### config.mk
export PLATFORM = asap7
export DESIGN_NAME = conv_result_writer
export DESIGN_NICKNAME = d
export VERILOG_FILES = /design/src/rtl/conv_result_writer.sv
export SDC_FILE = /design/constraint.sdc
export NUM_CORES = 1
export LEC_CHECK = 0
export ABC_AREA = 1
export BUFFER_PORTS_ARGS = -buffer_cell BUFx2_ASAP7_75t_R
export CAP_MARGIN = 30
export CORE_UTILIZATION = 35
export CORNER = TC
export CTS_BUF_LIST = BUFx4_ASAP7_75t_R
export CTS_CLUSTER_DIAMETER = 8
export DETAILED_ROUTE_END_ITERATION = 16
export SYNTH_ARGS = -nofsm -noshare
export SYNTH_HDL_FRONTEND = slang
export SYNTH_SLANG_ARGS = --single-unit
### constraint.sdc
# times in ps, capacitances in fF
create_clock -name i_clk -period 400 [get_ports i_clk]
set_input_delay 40 -clock i_clk [delete_from_list [all_inputs] [get_ports i_clk]]
set_output_delay 40 -clock i_clk [all_outputs]
set_load 1 [all_outputs]
### src/rtl/conv_result_writer.sv
// Collects PE results, then shifts, optionally ReLUs and saturates each into a frame buffer, and streams the frame out in raster order.
// Latency: one pipeline stage on capture; o_rd_valid rises one cycle after the last capture write; output is 1 word/cycle when unstalled.
// Backpressure: o_rd_* is held stable while o_rd_valid && !i_rd_ready; i_en has no backpressure, so excess beats are dropped and flagged.
module conv_result_writer #(
    parameter int KERNEL_SIZE = 3,
    parameter int FM_SIZE     = 4,
    parameter int PADDING     = 0,
    parameter int STRIDE      = 1,
    parameter int IN_WIDTH    = 48,
    parameter int OUT_WIDTH   = 16,
    parameter int SHIFT       = 0,
    localparam int OUT_DIM    = (FM_SIZE - KERNEL_SIZE + 2 * PADDING) / STRIDE + 1,
    localparam int RC_W       = (OUT_DIM > 1) ? $clog2(OUT_DIM) : 1
) (
    input  logic                        i_clk,
    input  logic                        i_rst_n,
    input  logic                        i_start,
    input  logic                        i_relu_en,
    input  logic                        i_en,
    input  logic signed [IN_WIDTH-1:0]  i_P,
    input  logic                        i_rd_ready,
    output logic                        o_rd_valid,
    output logic signed [OUT_WIDTH-1:0] o_rd_data,
    output logic [RC_W-1:0]             o_rd_row,
    output logic [RC_W-1:0]             o_rd_col,
    output logic                        o_busy,
    output logic                        o_done,
    output logic                        o_overflow
);

    localparam int N_OUT = OUT_DIM * OUT_DIM;
    localparam int CNT_W = (N_OUT > 1) ? $clog2(N_OUT) : 1;
    localparam int DEPTH = 1 << CNT_W;

    localparam logic [CNT_W-1:0] LAST_IDX = CNT_W'(N_OUT - 1);
    localparam logic [RC_W-1:0]  LAST_RC  = RC_W'(OUT_DIM - 1);

    localparam logic signed [IN_WIDTH-1:0] SAT_MAX =
        {{(IN_WIDTH - OUT_WIDTH + 1){1'b0}}, {(OUT_WIDTH - 1){1'b1}}};
    localparam logic signed [IN_WIDTH-1:0] SAT_MIN =
        {{(IN_WIDTH - OUT_WIDTH + 1){1'b1}}, {(OUT_WIDTH - 1){1'b0}}};

    localparam logic [1:0] ST_IDLE    = 2'd0;
    localparam logic [1:0] ST_COLLECT = 2'd1;
    localparam logic [1:0] ST_DRAIN   = 2'd2;

    logic [1:0]                  state;
    logic                        relu_q;
    logic [CNT_W-1:0]            wr_cnt;
    logic [CNT_W-1:0]            rd_cnt;
    logic                        rd_last;
    logic [RC_W-1:0]             nxt_row;
    logic [RC_W-1:0]             nxt_col;
    logic                        pipe_vld;
    logic signed [OUT_WIDTH-1:0] pipe_dat;
    logic signed [OUT_WIDTH-1:0] mem [DEPTH];

    logic signed [IN_WIDTH-1:0]  shifted;
    logic signed [IN_WIDTH-1:0]  clipped;
    logic signed [OUT_WIDTH-1:0] sat_dat;
    logic                        last_wr;
    logic                        accept;
    logic                        xfer;

    always_comb begin
        shifted = i_P >>> SHIFT;
        clipped = shifted;
        if (relu_q && shifted[IN_WIDTH-1]) begin
            clipped = '0;
        end
        sat_dat = clipped[OUT_WIDTH-1:0];
        if (clipped > SAT_MAX) begin
            sat_dat = SAT_MAX[OUT_WIDTH-1:0];
        end else if (clipped < SAT_MIN) begin
            sat_dat = SAT_MIN[OUT_WIDTH-1:0];
        end
    end

    // The cycle that commits the final write is already past the frame:
    // a beat arriving then would be word N_OUT+1, so it is refused.
    assign last_wr = pipe_vld && (wr_cnt == LAST_IDX);
    assign accept  = (state == ST_COLLECT) && !last_wr;
    assign xfer    = o_rd_valid && i_rd_ready;
    assign o_busy  = (state == ST_COLLECT) || (state == ST_DRAIN);

    always_ff @(posedge i_clk or negedge i_rst_n) begin
        if (!i_rst_n) begin
            state      <= ST_IDLE;
            relu_q     <= 1'b0;
            wr_cnt     <= '0;
            rd_cnt     <= '0;
            rd_last    <= 1'b0;
            nxt_row    <= '0;
            nxt_col    <= '0;
            pipe_vld   <= 1'b0;
            pipe_dat   <= '0;
            o_rd_valid <= 1'b0;
            o_rd_data  <= '0;
            o_rd_row   <= '0;
            o_rd_col   <= '0;
            o_done     <= 1'b0;
            o_overflow <= 1'b0;
        end else begin
            o_done   <= 1'b0;
            pipe_vld <= i_en && accept;
            if (i_en && accept) begin
                pipe_dat <= sat_dat;
            end

            case (state)
                ST_IDLE: begin
                    if (i_start) begin
                        state      <= ST_COLLECT;
                        wr_cnt     <= '0;
                        relu_q     <= i_relu_en;
                        o_overflow <= 1'b0;
                    end
                end
                ST_COLLECT: begin
                    if (pipe_vld) begin
                        wr_cnt <= wr_cnt + 1'b1;
                        if (last_wr) begin
                            state   <= ST_DRAIN;
                            rd_cnt  <= '0;
                            rd_last <= 1'b0;
                            nxt_row <= '0;
                            nxt_col <= '0;
                        end
                    end
                end
                ST_DRAIN: begin
                    if (xfer && rd_last) begin
                        o_rd_valid <= 1'b0;
                        o_done     <= 1'b1;
                        rd_last    <= 1'b0;
                        state      <= ST_IDLE;
                    end else if (!o_rd_valid || i_rd_ready) begin
                        o_rd_valid <= 1'b1;
                        o_rd_data  <= mem[rd_cnt];
                        o_rd_row   <= nxt_row;
                        o_rd_col   <= nxt_col;
                        rd_last    <= (rd_cnt == LAST_IDX);
                        rd_cnt     <= rd_cnt + 1'b1;
                        if (nxt_col == LAST_RC) begin
                            nxt_col <= '0;
                            nxt_row <= nxt_row + 1'b1;
                        end else begin
                            nxt_col <= nxt_col + 1'b1;
                        end
                    end
                end
                default: state <= ST_IDLE;
            endcase

            // Placed after the start-clear so a dropped beat in the start cycle still flags.
            if (i_en && !accept) begin
                o_overflow <= 1'b1;
            end
        end
    end

    // Frame buffer needs no reset; contents are only read after a full frame is written.
    always_ff @(posedge i_clk) begin
        if (state == ST_COLLECT && pipe_vld) begin
            mem[wr_cnt] <= pipe_dat;
        end
    end

endmodule

==> out/metrics.cfg, run 1 <==
[run_status]
status = complete, no violations

[critical_path]
critical_path.cell_chain = INVx3 -> AND3x4 -> AND3x4 -> OAI21x1 -> NAND2x1 -> OAI21x1
worst_setup_path_end_kind = flip-flop
setup.worst_path.class = reg -> reg
cp.arrival_ps = 353
startpoint_type = flip-flop
path_depth = 6
cp-endpoint = rd_cnt[1]
reg2regPathDepth = 6
critPathRequiredTime_ps = 447
cp-startpoint = state[0]
r2r_end = rd_cnt[1]
slowest_stage = DFFASRHQNx1
slowest_delay_ps = 85
cp_max_fo = 35
critical_path.top_delay_family = simple AND/OR/NAND/NOR gates
regToRegSetupSlack_ps = 94
crit_buf_inv = 1
r2r_start = state[0]

[detailed_routing]
firstDrtPassIters = 4
wl_um = 1390
wl_per_cell_um = 1.67
avgViaCountPerCell = 6.06
ant_nets = 0
drc_errors = 0
drt_iter0_drc = 64
vias = 5052

[clock_network]
ctsRootBufferMaster = BUFx4
clk_latency_ps = 67
cts_resized = 0
cts_tree = built
path_clk_slew_ps = 30
htree_num_levels = 3
cts_max_path_buffers = 2
postCtsSetupBuffers = 0
numCtsBuffers = 9
cts.sinks = 112

[final_layout]
layout.nets = 771
drive_gt1_frac = 0.235
layout_commonest_cell = NOR2x1
diodes = 0
syn_to_final_growth_pct = 12.4
final_cell_mix = NOR2x1 (96), AO21x1 (89), INVx1 (79), BUFx2 (78), DFFHQNx1 (64)
final_util = 0.398

[sta]
max_freq_ghz = 3.27
fin_crit_ps = 306
worst_slew_pin_slew_ps = 180
setup_tns_ps = 0
period_share = 0.764
finalSetupViolCount = 0
relSlewSlack = 0.437
fin_skew_ps = 4.67
hold_violations = 0
drv_slew = 0
hold-worst-slack_ps = 5.91
rsz0062_at_grt = false

[global_route]
grt.overflow.total = 0
track_usage = 0.0594
grt_pass1_wl_um = 2340
first_global_vias = 4886
grt_max_degree = 38

[synthesis]
yosys.area_share.simple = 0.243
yosys.area_share.adder = 0
postSynthCellCount = 601
yosys_warnings = 1
postSynthAreaPerCell_um2 = 0.135
synth_cell_type_count = 30
synth-xor-area-share = 0
yosysSeqAreaShare = 0.454
synth_seq_cells = 112
synth_comb_area_leader = simple AND/OR/NAND/NOR gates
synth_area_um2 = 81.3
synth_compound_gate_area_share = 0.219

[floorplanning]
rows = 56
die_h_um = 17.2
die_width_um = 17.2
design.die.area_um2 = 297
coreArea_um2 = 229
initial_utilization = 0.354
io-pin-count = 76

[pwr]
powerDensity_nw_per_um2 = 16200
ir_drop_mv = 3.73
power.total_mw = 1.48
p_leak_nw = 65.1

[placed_design]
io_buffers = 75
dp_hpwl_um = 1050
place_congestion = 0.561

[flow_run]
maxCapViolCount = 0

[worst_hold_path]
hp-class = in -> reg

[through the flow]
step / cells / setup WS, ps / area [µm²]
after floorplan: 648 / 140 / 83.3
after global placement: 814 / 98.1 / 89.6
after detailed placement: 815 / 97.4 / 89.8
after CTS: 834 / 95.6 / 91.4
after global routing: 834 / 84.1 / 91.4
final: 834 / 94.2 / 91.4
[kinds of logic after synthesis]
group                  after synthesis
AOI/OAI and AO/OA                  163
buffers and inverters              111
DFF                                112
other                                1
and+or+nand+nor                    214
[how the worst min path moves through the flow]
stage / start / endpoint / depth (start not counted)
global placement: o_rd_col / o_rd_col / 1
detailed placement: o_overflow / o_overflow / 1
finish: i_relu_en / relu_q / 3
floorplan: i_rst_n / nxt_col / 0
CTS: i_relu_en / relu_q / 3
global route: i_relu_en / relu_q / 3
[worst reg2reg max path: cells and delay by family (launching register included)]
family / cells / stage delay [ps]
simple gates: 3 / 107
flops: 1 / 85
compound gates: 2 / 75
buf+inv: 1 / 19
[layer usage]
layer	share of wire	global-route usage	wire length (µm)	vias to the layer above
M7	0	0	0	-
M6	0	0	0	0
M5	0.026	0.0202	36	0
M4	0.089	0.0216	124	35
M3	0.43	0.104	602	188
M2	0.45	0.148	630	2732
M1	-	-	-	2097
[final cells by class]
cell class | instances | area (µm²)
clock buffers | 9 | 0.919
clock inverters | 7 | 0.467
fillers | 1192 | 138
inverters | 84 | 3.78
multi-input cells | 377 | 37.6
flip-flops and latches | 112 | 36.9
well taps | 112 | 3.27
tie cells | 48 | 2.10
repair buffers | 85 | 6.42
[cells in the mapped netlist]
master       count  share of area
AND2x2          51          0.055
AND2x4           1         0.0018
AND3x1           6         0.0065
AND3x4           4          0.010
AND4x1           3         0.0038
AO21x1          89          0.096
AOI21x1         49          0.070
AOI221x1        16          0.040
BUFx12f          3         0.0097
BUFx2           11         0.0099
BUFx3            7         0.0075
BUFx4f           2         0.0029
BUFx6f           4         0.0072
DFFASRHQNx1     48           0.22
DFFHQNx1        64           0.23
INVx1           79          0.043
INVx2            3         0.0022
INVx3            2         0.0018
NAND2x1         39          0.042
NAND2x2          3         0.0054
NAND3x1          1         0.0020
NOR2x1          96           0.10
NOR2x2           2         0.0036
OA21x2           1         0.0013
OAI21x1          7          0.010
OAI22x1          1         0.0018
OR2x2            1         0.0011
OR2x6            1         0.0022
OR3x1            6         0.0065
TIEHIx1          1        0.00054
[power by group]
part | switching (mW) | total [mW] | internal [mW] | leakage (nW)
Sequential | 0.116 | 0.722 | 0.606 | 23.7
Combinational | 0.304 | 0.603 | 0.299 | 40.0
Clock | 0.105 | 0.152 | 0.0466 | 1.53
Total | 0.525 | 1.48 | 0.952 | 65.1
[registers in the layout, indices dropped and copies added, names as in the netlist]
signal	cells
mem	64
o_rd_data	16
pipe_dat	16
rd_cnt	2
state	2
wr_cnt	2
nxt_col	1
nxt_row	1
o_done	1
o_overflow	1
o_rd_col	1
o_rd_row	1
o_rd_valid	1
pipe_vld	1
rd_last	1
relu_q	1
[repair_timing]
item / CTS / global route
endpoints found under the setup margin: 0 / 0
endpoints found under the hold margin: 4 / 0
hold buffers: 3 / 0
(Power assumes the default switching activity.)
==> run 2: changes to the inputs <==
- clock period: 400 -> 310 ps (I/O delays scaled with it)
==> out/metrics.cfg, run 2 (synthesized netlist as in run 1, its figures left out) <==
[critical_path]
critical_path.top_delay_family = flip-flops
slowest_stage = DFFASRHQNx1
r2r_start = state[0]
critPathRequiredTime_ps = 359
cp-startpoint = state[0]
reg2regPathDepth = 7
cp_max_fo = 16
startpoint_type = flip-flop
worst_setup_path_end_kind = flip-flop
r2r_end = o_rd_data[10]
setup.worst_path.class = reg -> reg
slowest_delay_ps = 84
critical_path.cell_chain = INVx3 -> NOR2x2 -> OA21x2 -> NAND2x2 -> BUFx3 -> AND2x2 -> AOI21x1
crit_buf_inv = 2
regToRegSetupSlack_ps = 27
cp.arrival_ps = 332

[clock_network]
htree_num_levels = 3
ctsRootBufferMaster = BUFx4
clk_latency_ps = 67
cts_tree = built
postCtsSetupBuffers = 0
path_clk_slew_ps = 30
numCtsBuffers = 9
cts_max_path_buffers = 2
cts.sinks = 112

[final_layout]
diodes = 0
syn_to_final_growth_pct = 14.8
final_cell_mix = NOR2x1 (96), BUFx2 (96), AO21x1 (89), INVx1 (79), DFFHQNx1 (64)
top_regs = mem (64), o_rd_data (16), pipe_dat (16)
drive_gt1_frac = 0.258
largest_register_ff_count = 64
layout.nets = 793
finalNonFillerCells = 856
regMostFlops = mem
final_util = 0.407

[flow_run]
maxCapViolCount = 0

[pwr]
powerDensity_nw_per_um2 = 20600
combPwrFrac = 0.406
seq_power_share = 0.485
internal_power_mw = 1.25
p_sw_frac = 0.351
ir_drop_mv = 4.36
p_clk_frac = 0.109
p_sw_uw = 675
p_leak_nw = 67.7

[detailed_routing]
vias = 5053
drc_errors = 0
avgViaCountPerCell = 5.90
firstDrtPassIters = 4
wl_per_cell_um = 1.63
wl_um = 1390
ant_nets = 0
drt_iter0_drc = 84

[sta]
hold_violations = 0
finalSetupViolCount = 0
drv_slew = 0
period_share = 0.914
rsz0062_at_grt = false
setup_tns_ps = 0
fin_skew_ps = 4.88
fin_crit_ps = 283
relSlewSlack = 0.333
fin_ws_ps = 26.5
worst_slew_pin_slew_ps = 214
max_freq_ghz = 3.53

[floorplanning]
die_h_um = 17.2
coreArea_um2 = 229
initial_utilization = 0.354
rows = 56
design.die.area_um2 = 297
die_width_um = 17.2
io-pin-count = 76

[placed_design]
dp_cells = 819
place_ws_ps = 25.6
place_congestion = 0.536
dp_hpwl_um = 1010
io_buffers = 75

[run_status]
status = complete, no violations

[global_route]
grt_pass1_wl_um = 2320
track_usage = 0.0588
grt_max_degree = 49
grt.overflow.total = 0
first_global_vias = 5063

[worst_hold_path]
hp-start = i_P[47]
hold_depth = 4
hold_end = pipe_dat[1]
hp-class = in -> reg

-- run 2: final cells by class --
cell class | count | area [µm²]
fillers | 1132 | 136
clock inverters | 5 | 0.408
multi-input cells | 377 | 37.6
repair buffers | 107 | 8.19
inverters | 84 | 3.78
flip-flops and latches | 112 | 36.9
tie cells | 48 | 2.10
clock buffers | 11 | 1.12
well taps | 112 | 3.27
-- run 2: how the worst max path moves through the flow --
stage / end / cells after the start
after floorplan: pipe_dat[10] / 7
after global placement: o_rd_data[8] / 7
after detailed placement: o_rd_data[10] / 7
after CTS: o_rd_data[10] / 7
after global routing: o_rd_data[10] / 7
final: o_rd_data[10] / 7
-- run 2: timing repair --
action,in CTS,in global routing
hold buffers,20,1
hold endpoints to repair,19,1
gates resized for setup,0,0
-- run 2: worst min-delay path, stage by stage --
cell and delay, ps:
BUFx2 15, INVx2 8, AOI21x1 22, AOI21x1 13
-- run 2: power groups by stage --
stage / sequential (mW) / combinational [mW] / clock (mW)
5_1_grt: 0.948 / 0.829 / 0.225
3_3_place_gp: 0.950 / 0.764 / 0
6_report: 0.933 / 0.780 / 0.210
2_1_floorplan: 0.932 / 0.687 / 0
3_5_place_dp: 0.953 / 0.778 / 0
4_1_cts: 0.934 / 0.786 / 0.215
-- run 2: per-stage QoR --
| stage | area [µm²] | power, mW | hold slack [ps] |
|---|---|---|---|
| 4_1_cts | 93.2 | 1.94 | 0.226 |
| 6_report | 93.3 | 1.92 | 4.01 |
| 3_5_place_dp | 90.2 | 1.73 | 56.4 |
| 3_3_place_gp | 90.0 | 1.71 | 56.4 |
| 2_1_floorplan | 83.3 | 1.62 | 9.84 |
| 5_1_grt | 93.3 | 2.00 | 3.17 |
-- run 2: routing by layer --
layer	share of wire	wire length (µm)	global-route usage
M2	0.44	610	0.139
M3	0.45	632	0.112
M4	0.078	109	0.0180
M5	0.029	41	0.0199
M6	0	0	0
M7	0	0	0
==> run 3: changes to the inputs <==
- ABC_AREA: 1 -> unset
==> out/metrics.cfg, run 3 <==
[synthesis]
synth_common_cells = AND2x2 (80), INVx1 (69), DFFHQNx1 (64), AOI21x1 (63), NAND2x1 (53)
yosysSeqAreaShare = 0.477
synthMostInstantiatedCell = AND2x2
synth_top_area_share = 0.241
postSynthCellCount = 558
synth_top_cells_by_area = DFFHQNx1 (24%), DFFASRHQNx1 (24%), AOI21x1 (9.5%)
synth_seq_cells = 112
yosysTopAreaCell = DFFHQNx1
synth_area_um2 = 77.3
synth_cell_type_count = 28
yosys_warnings = 1
async_flop_share = 0.429
ys.flop_type = DFFHQNx1
postSynthAreaPerCell_um2 = 0.139

[critical_path]
cp.arrival_ps = 267
slowest_stage = DFFASRHQNx1
r2r_start = state[1]
cp_max_fo = 8
startpoint_type = flip-flop
critPathRequiredTime_ps = 279
reg2regPathDepth = 6
crit_buf_inv = 2
path_depth = 4
critical_path.top_delay_family = flip-flops
critical_path.cell_chain = INVx1 -> AND2x2 -> OR2x2 -> BUFx2
slowest_delay_ps = 86
cp-startpoint = state[1]
worst_setup_path_end_kind = primary output
setup.worst_path.class = reg -> out

[clock_network]
clk_latency_ps = 66
path_clk_slew_ps = 29
cts.sinks = 112
cts_tree = built
cts_max_path_buffers = 2
numCtsBuffers = 9
htree_num_levels = 3
ctsRootBufferMaster = BUFx4
cts_resized = 0

[final_layout]
diodes = 0
stdcell_area_um2 = 89.7
top_regs = mem (64), o_rd_data (16), pipe_dat (16)
syn_to_final_growth_pct = 16.0
drive_gt1_frac = 0.398
layout.nets = 746
regMostFlops = mem
largest_register_ff_count = 64
layout_commonest_cell = BUFx2
final_cell_mix = BUFx2 (95), AND2x2 (80), INVx1 (69), DFFHQNx1 (64), AOI21x1 (63)

[pwr]
p_sw_uw = 569
powerDensity_nw_per_um2 = 18300
p_clk_frac = 0.119
p_leak_nw = 73.2
ir_drop_mv = 5.08
seq_power_share = 0.504
p_sw_frac = 0.348
combPwrFrac = 0.376
internal_power_mw = 1.07

[sta]
hold_violations = 1
worst_slew_pin_slew_ps = 208
fin_skew_ps = 4.67
setup_tns_ps = 0
max_freq_ghz = 3.36
finalSetupViolCount = 0
fin_crit_ps = 298
relSlewSlack = 0.350
hold-worst-slack_ps = -0.498
period_share = 0.961
drv_slew = 0
rsz0062_at_grt = false

[placed_design]
dp_hpwl_um = 1080
place_congestion = 0.536
post_dp_cell_area_um2 = 86.9
io_buffers = 75

[global_route]
grt_max_degree = 49
track_usage = 0.0627
first_global_vias = 4778
grt.overflow.total = 0
grt_pass1_wl_um = 2320

[detailed_routing]
avgViaCountPerCell = 6.35
wl_um = 1420
firstDrtPassIters = 3
vias = 5106
drc_errors = 0
ant_nets = 0
wl_per_cell_um = 1.76
drt_iter0_drc = 95

[floorplanning]
design.die.area_um2 = 284
io-pin-count = 76
coreArea_um2 = 216
initial_utilization = 0.359
die_width_um = 16.9
die_h_um = 16.9
rows = 54

[run_status]
status = finished, violations left
violations = hold timing

[flow_run]
maxCapViolCount = 0

[worst_hold_path]
hp-class = in -> async

==> run 3: cell type report <==
cell class | instances | area [µm²]
flip-flops and latches | 112 | 36.9
repair buffers | 110 | 8.41
clock buffers | 10 | 1.02
well taps | 108 | 3.15
tie cells | 48 | 2.10
fillers | 1083 | 126
inverters | 69 | 3.02
clock inverters | 5 | 0.335
multi-input cells | 342 | 34.8
==> run 3: per-stage QoR <==
stage / utilization / std cells / total power [mW] / worst slack [ps] / hold slack (ps)
after floorplan: - / 605 / 1.35 / 33.1 / 9.84
after global placement: 0.403 / 769 / 1.45 / 30.0 / 51.5
after detailed placement: 0.403 / 769 / 1.46 / 23.0 / 52.1
after CTS: 0.416 / 804 / 1.65 / 10.1 / 0.832
after global routing: 0.416 / 804 / 1.70 / 0.688 / 4.01
final: 0.416 / 804 / 1.64 / 12.1 / -0.498
==> run 3: worst register-to-register path: cells and delay by family, from the launching register on <==
family,cells,stage delay (ps)
AO/OA/AOI/OAI,1,21
flip-flops,1,85
AND/OR/NAND/NOR,3,102
buffers and inverters,2,69
==> run 3: worst paths after layout <==
kind / end / slack, ps
max reg2reg: pipe_dat[9] / 17
max in group asynchronous: o_rd_data[8] / 265
min in group i_clk: wr_cnt[1] / 11
max: o_busy / 12
min reg2reg: mem[3][14] / 51
min: wr_cnt[1] / -0.5
==> run 3: power by group through the flow <==
stage | clock [mW] | combinational [mW] | sequential, mW
6_report | 0.195 | 0.616 | 0.826
5_1_grt | 0.212 | 0.652 | 0.839
4_1_cts | 0.201 | 0.621 | 0.828
3_5_place_dp | 0 | 0.615 | 0.847
3_3_place_gp | 0 | 0.606 | 0.843
2_1_floorplan | 0 | 0.534 | 0.815
==> run 3: kinds of logic after synthesis <==
| family | share of synthesized area |
|---|---|
| and+or+nand+nor | 0.201 |
| AOI/OAI and AO/OA | 0.249 |
| buffers and inverters | 0.0730 |
| DFF | 0.477 |
| other | 0.000566 |
==> run 3: routing by layer <==
layer	global-route usage	routed length (µm)
M2	0.154	640
M3	0.114	643
M4	0.0201	100
M5	0.0202	34
M6	0	0
M7	0	0
==> run 3: what timing repair did <==
item / CTS / global route
hold buffers: 20 / 0
endpoints found under the hold margin: 20 / 0
setup buffers: 0 / 0
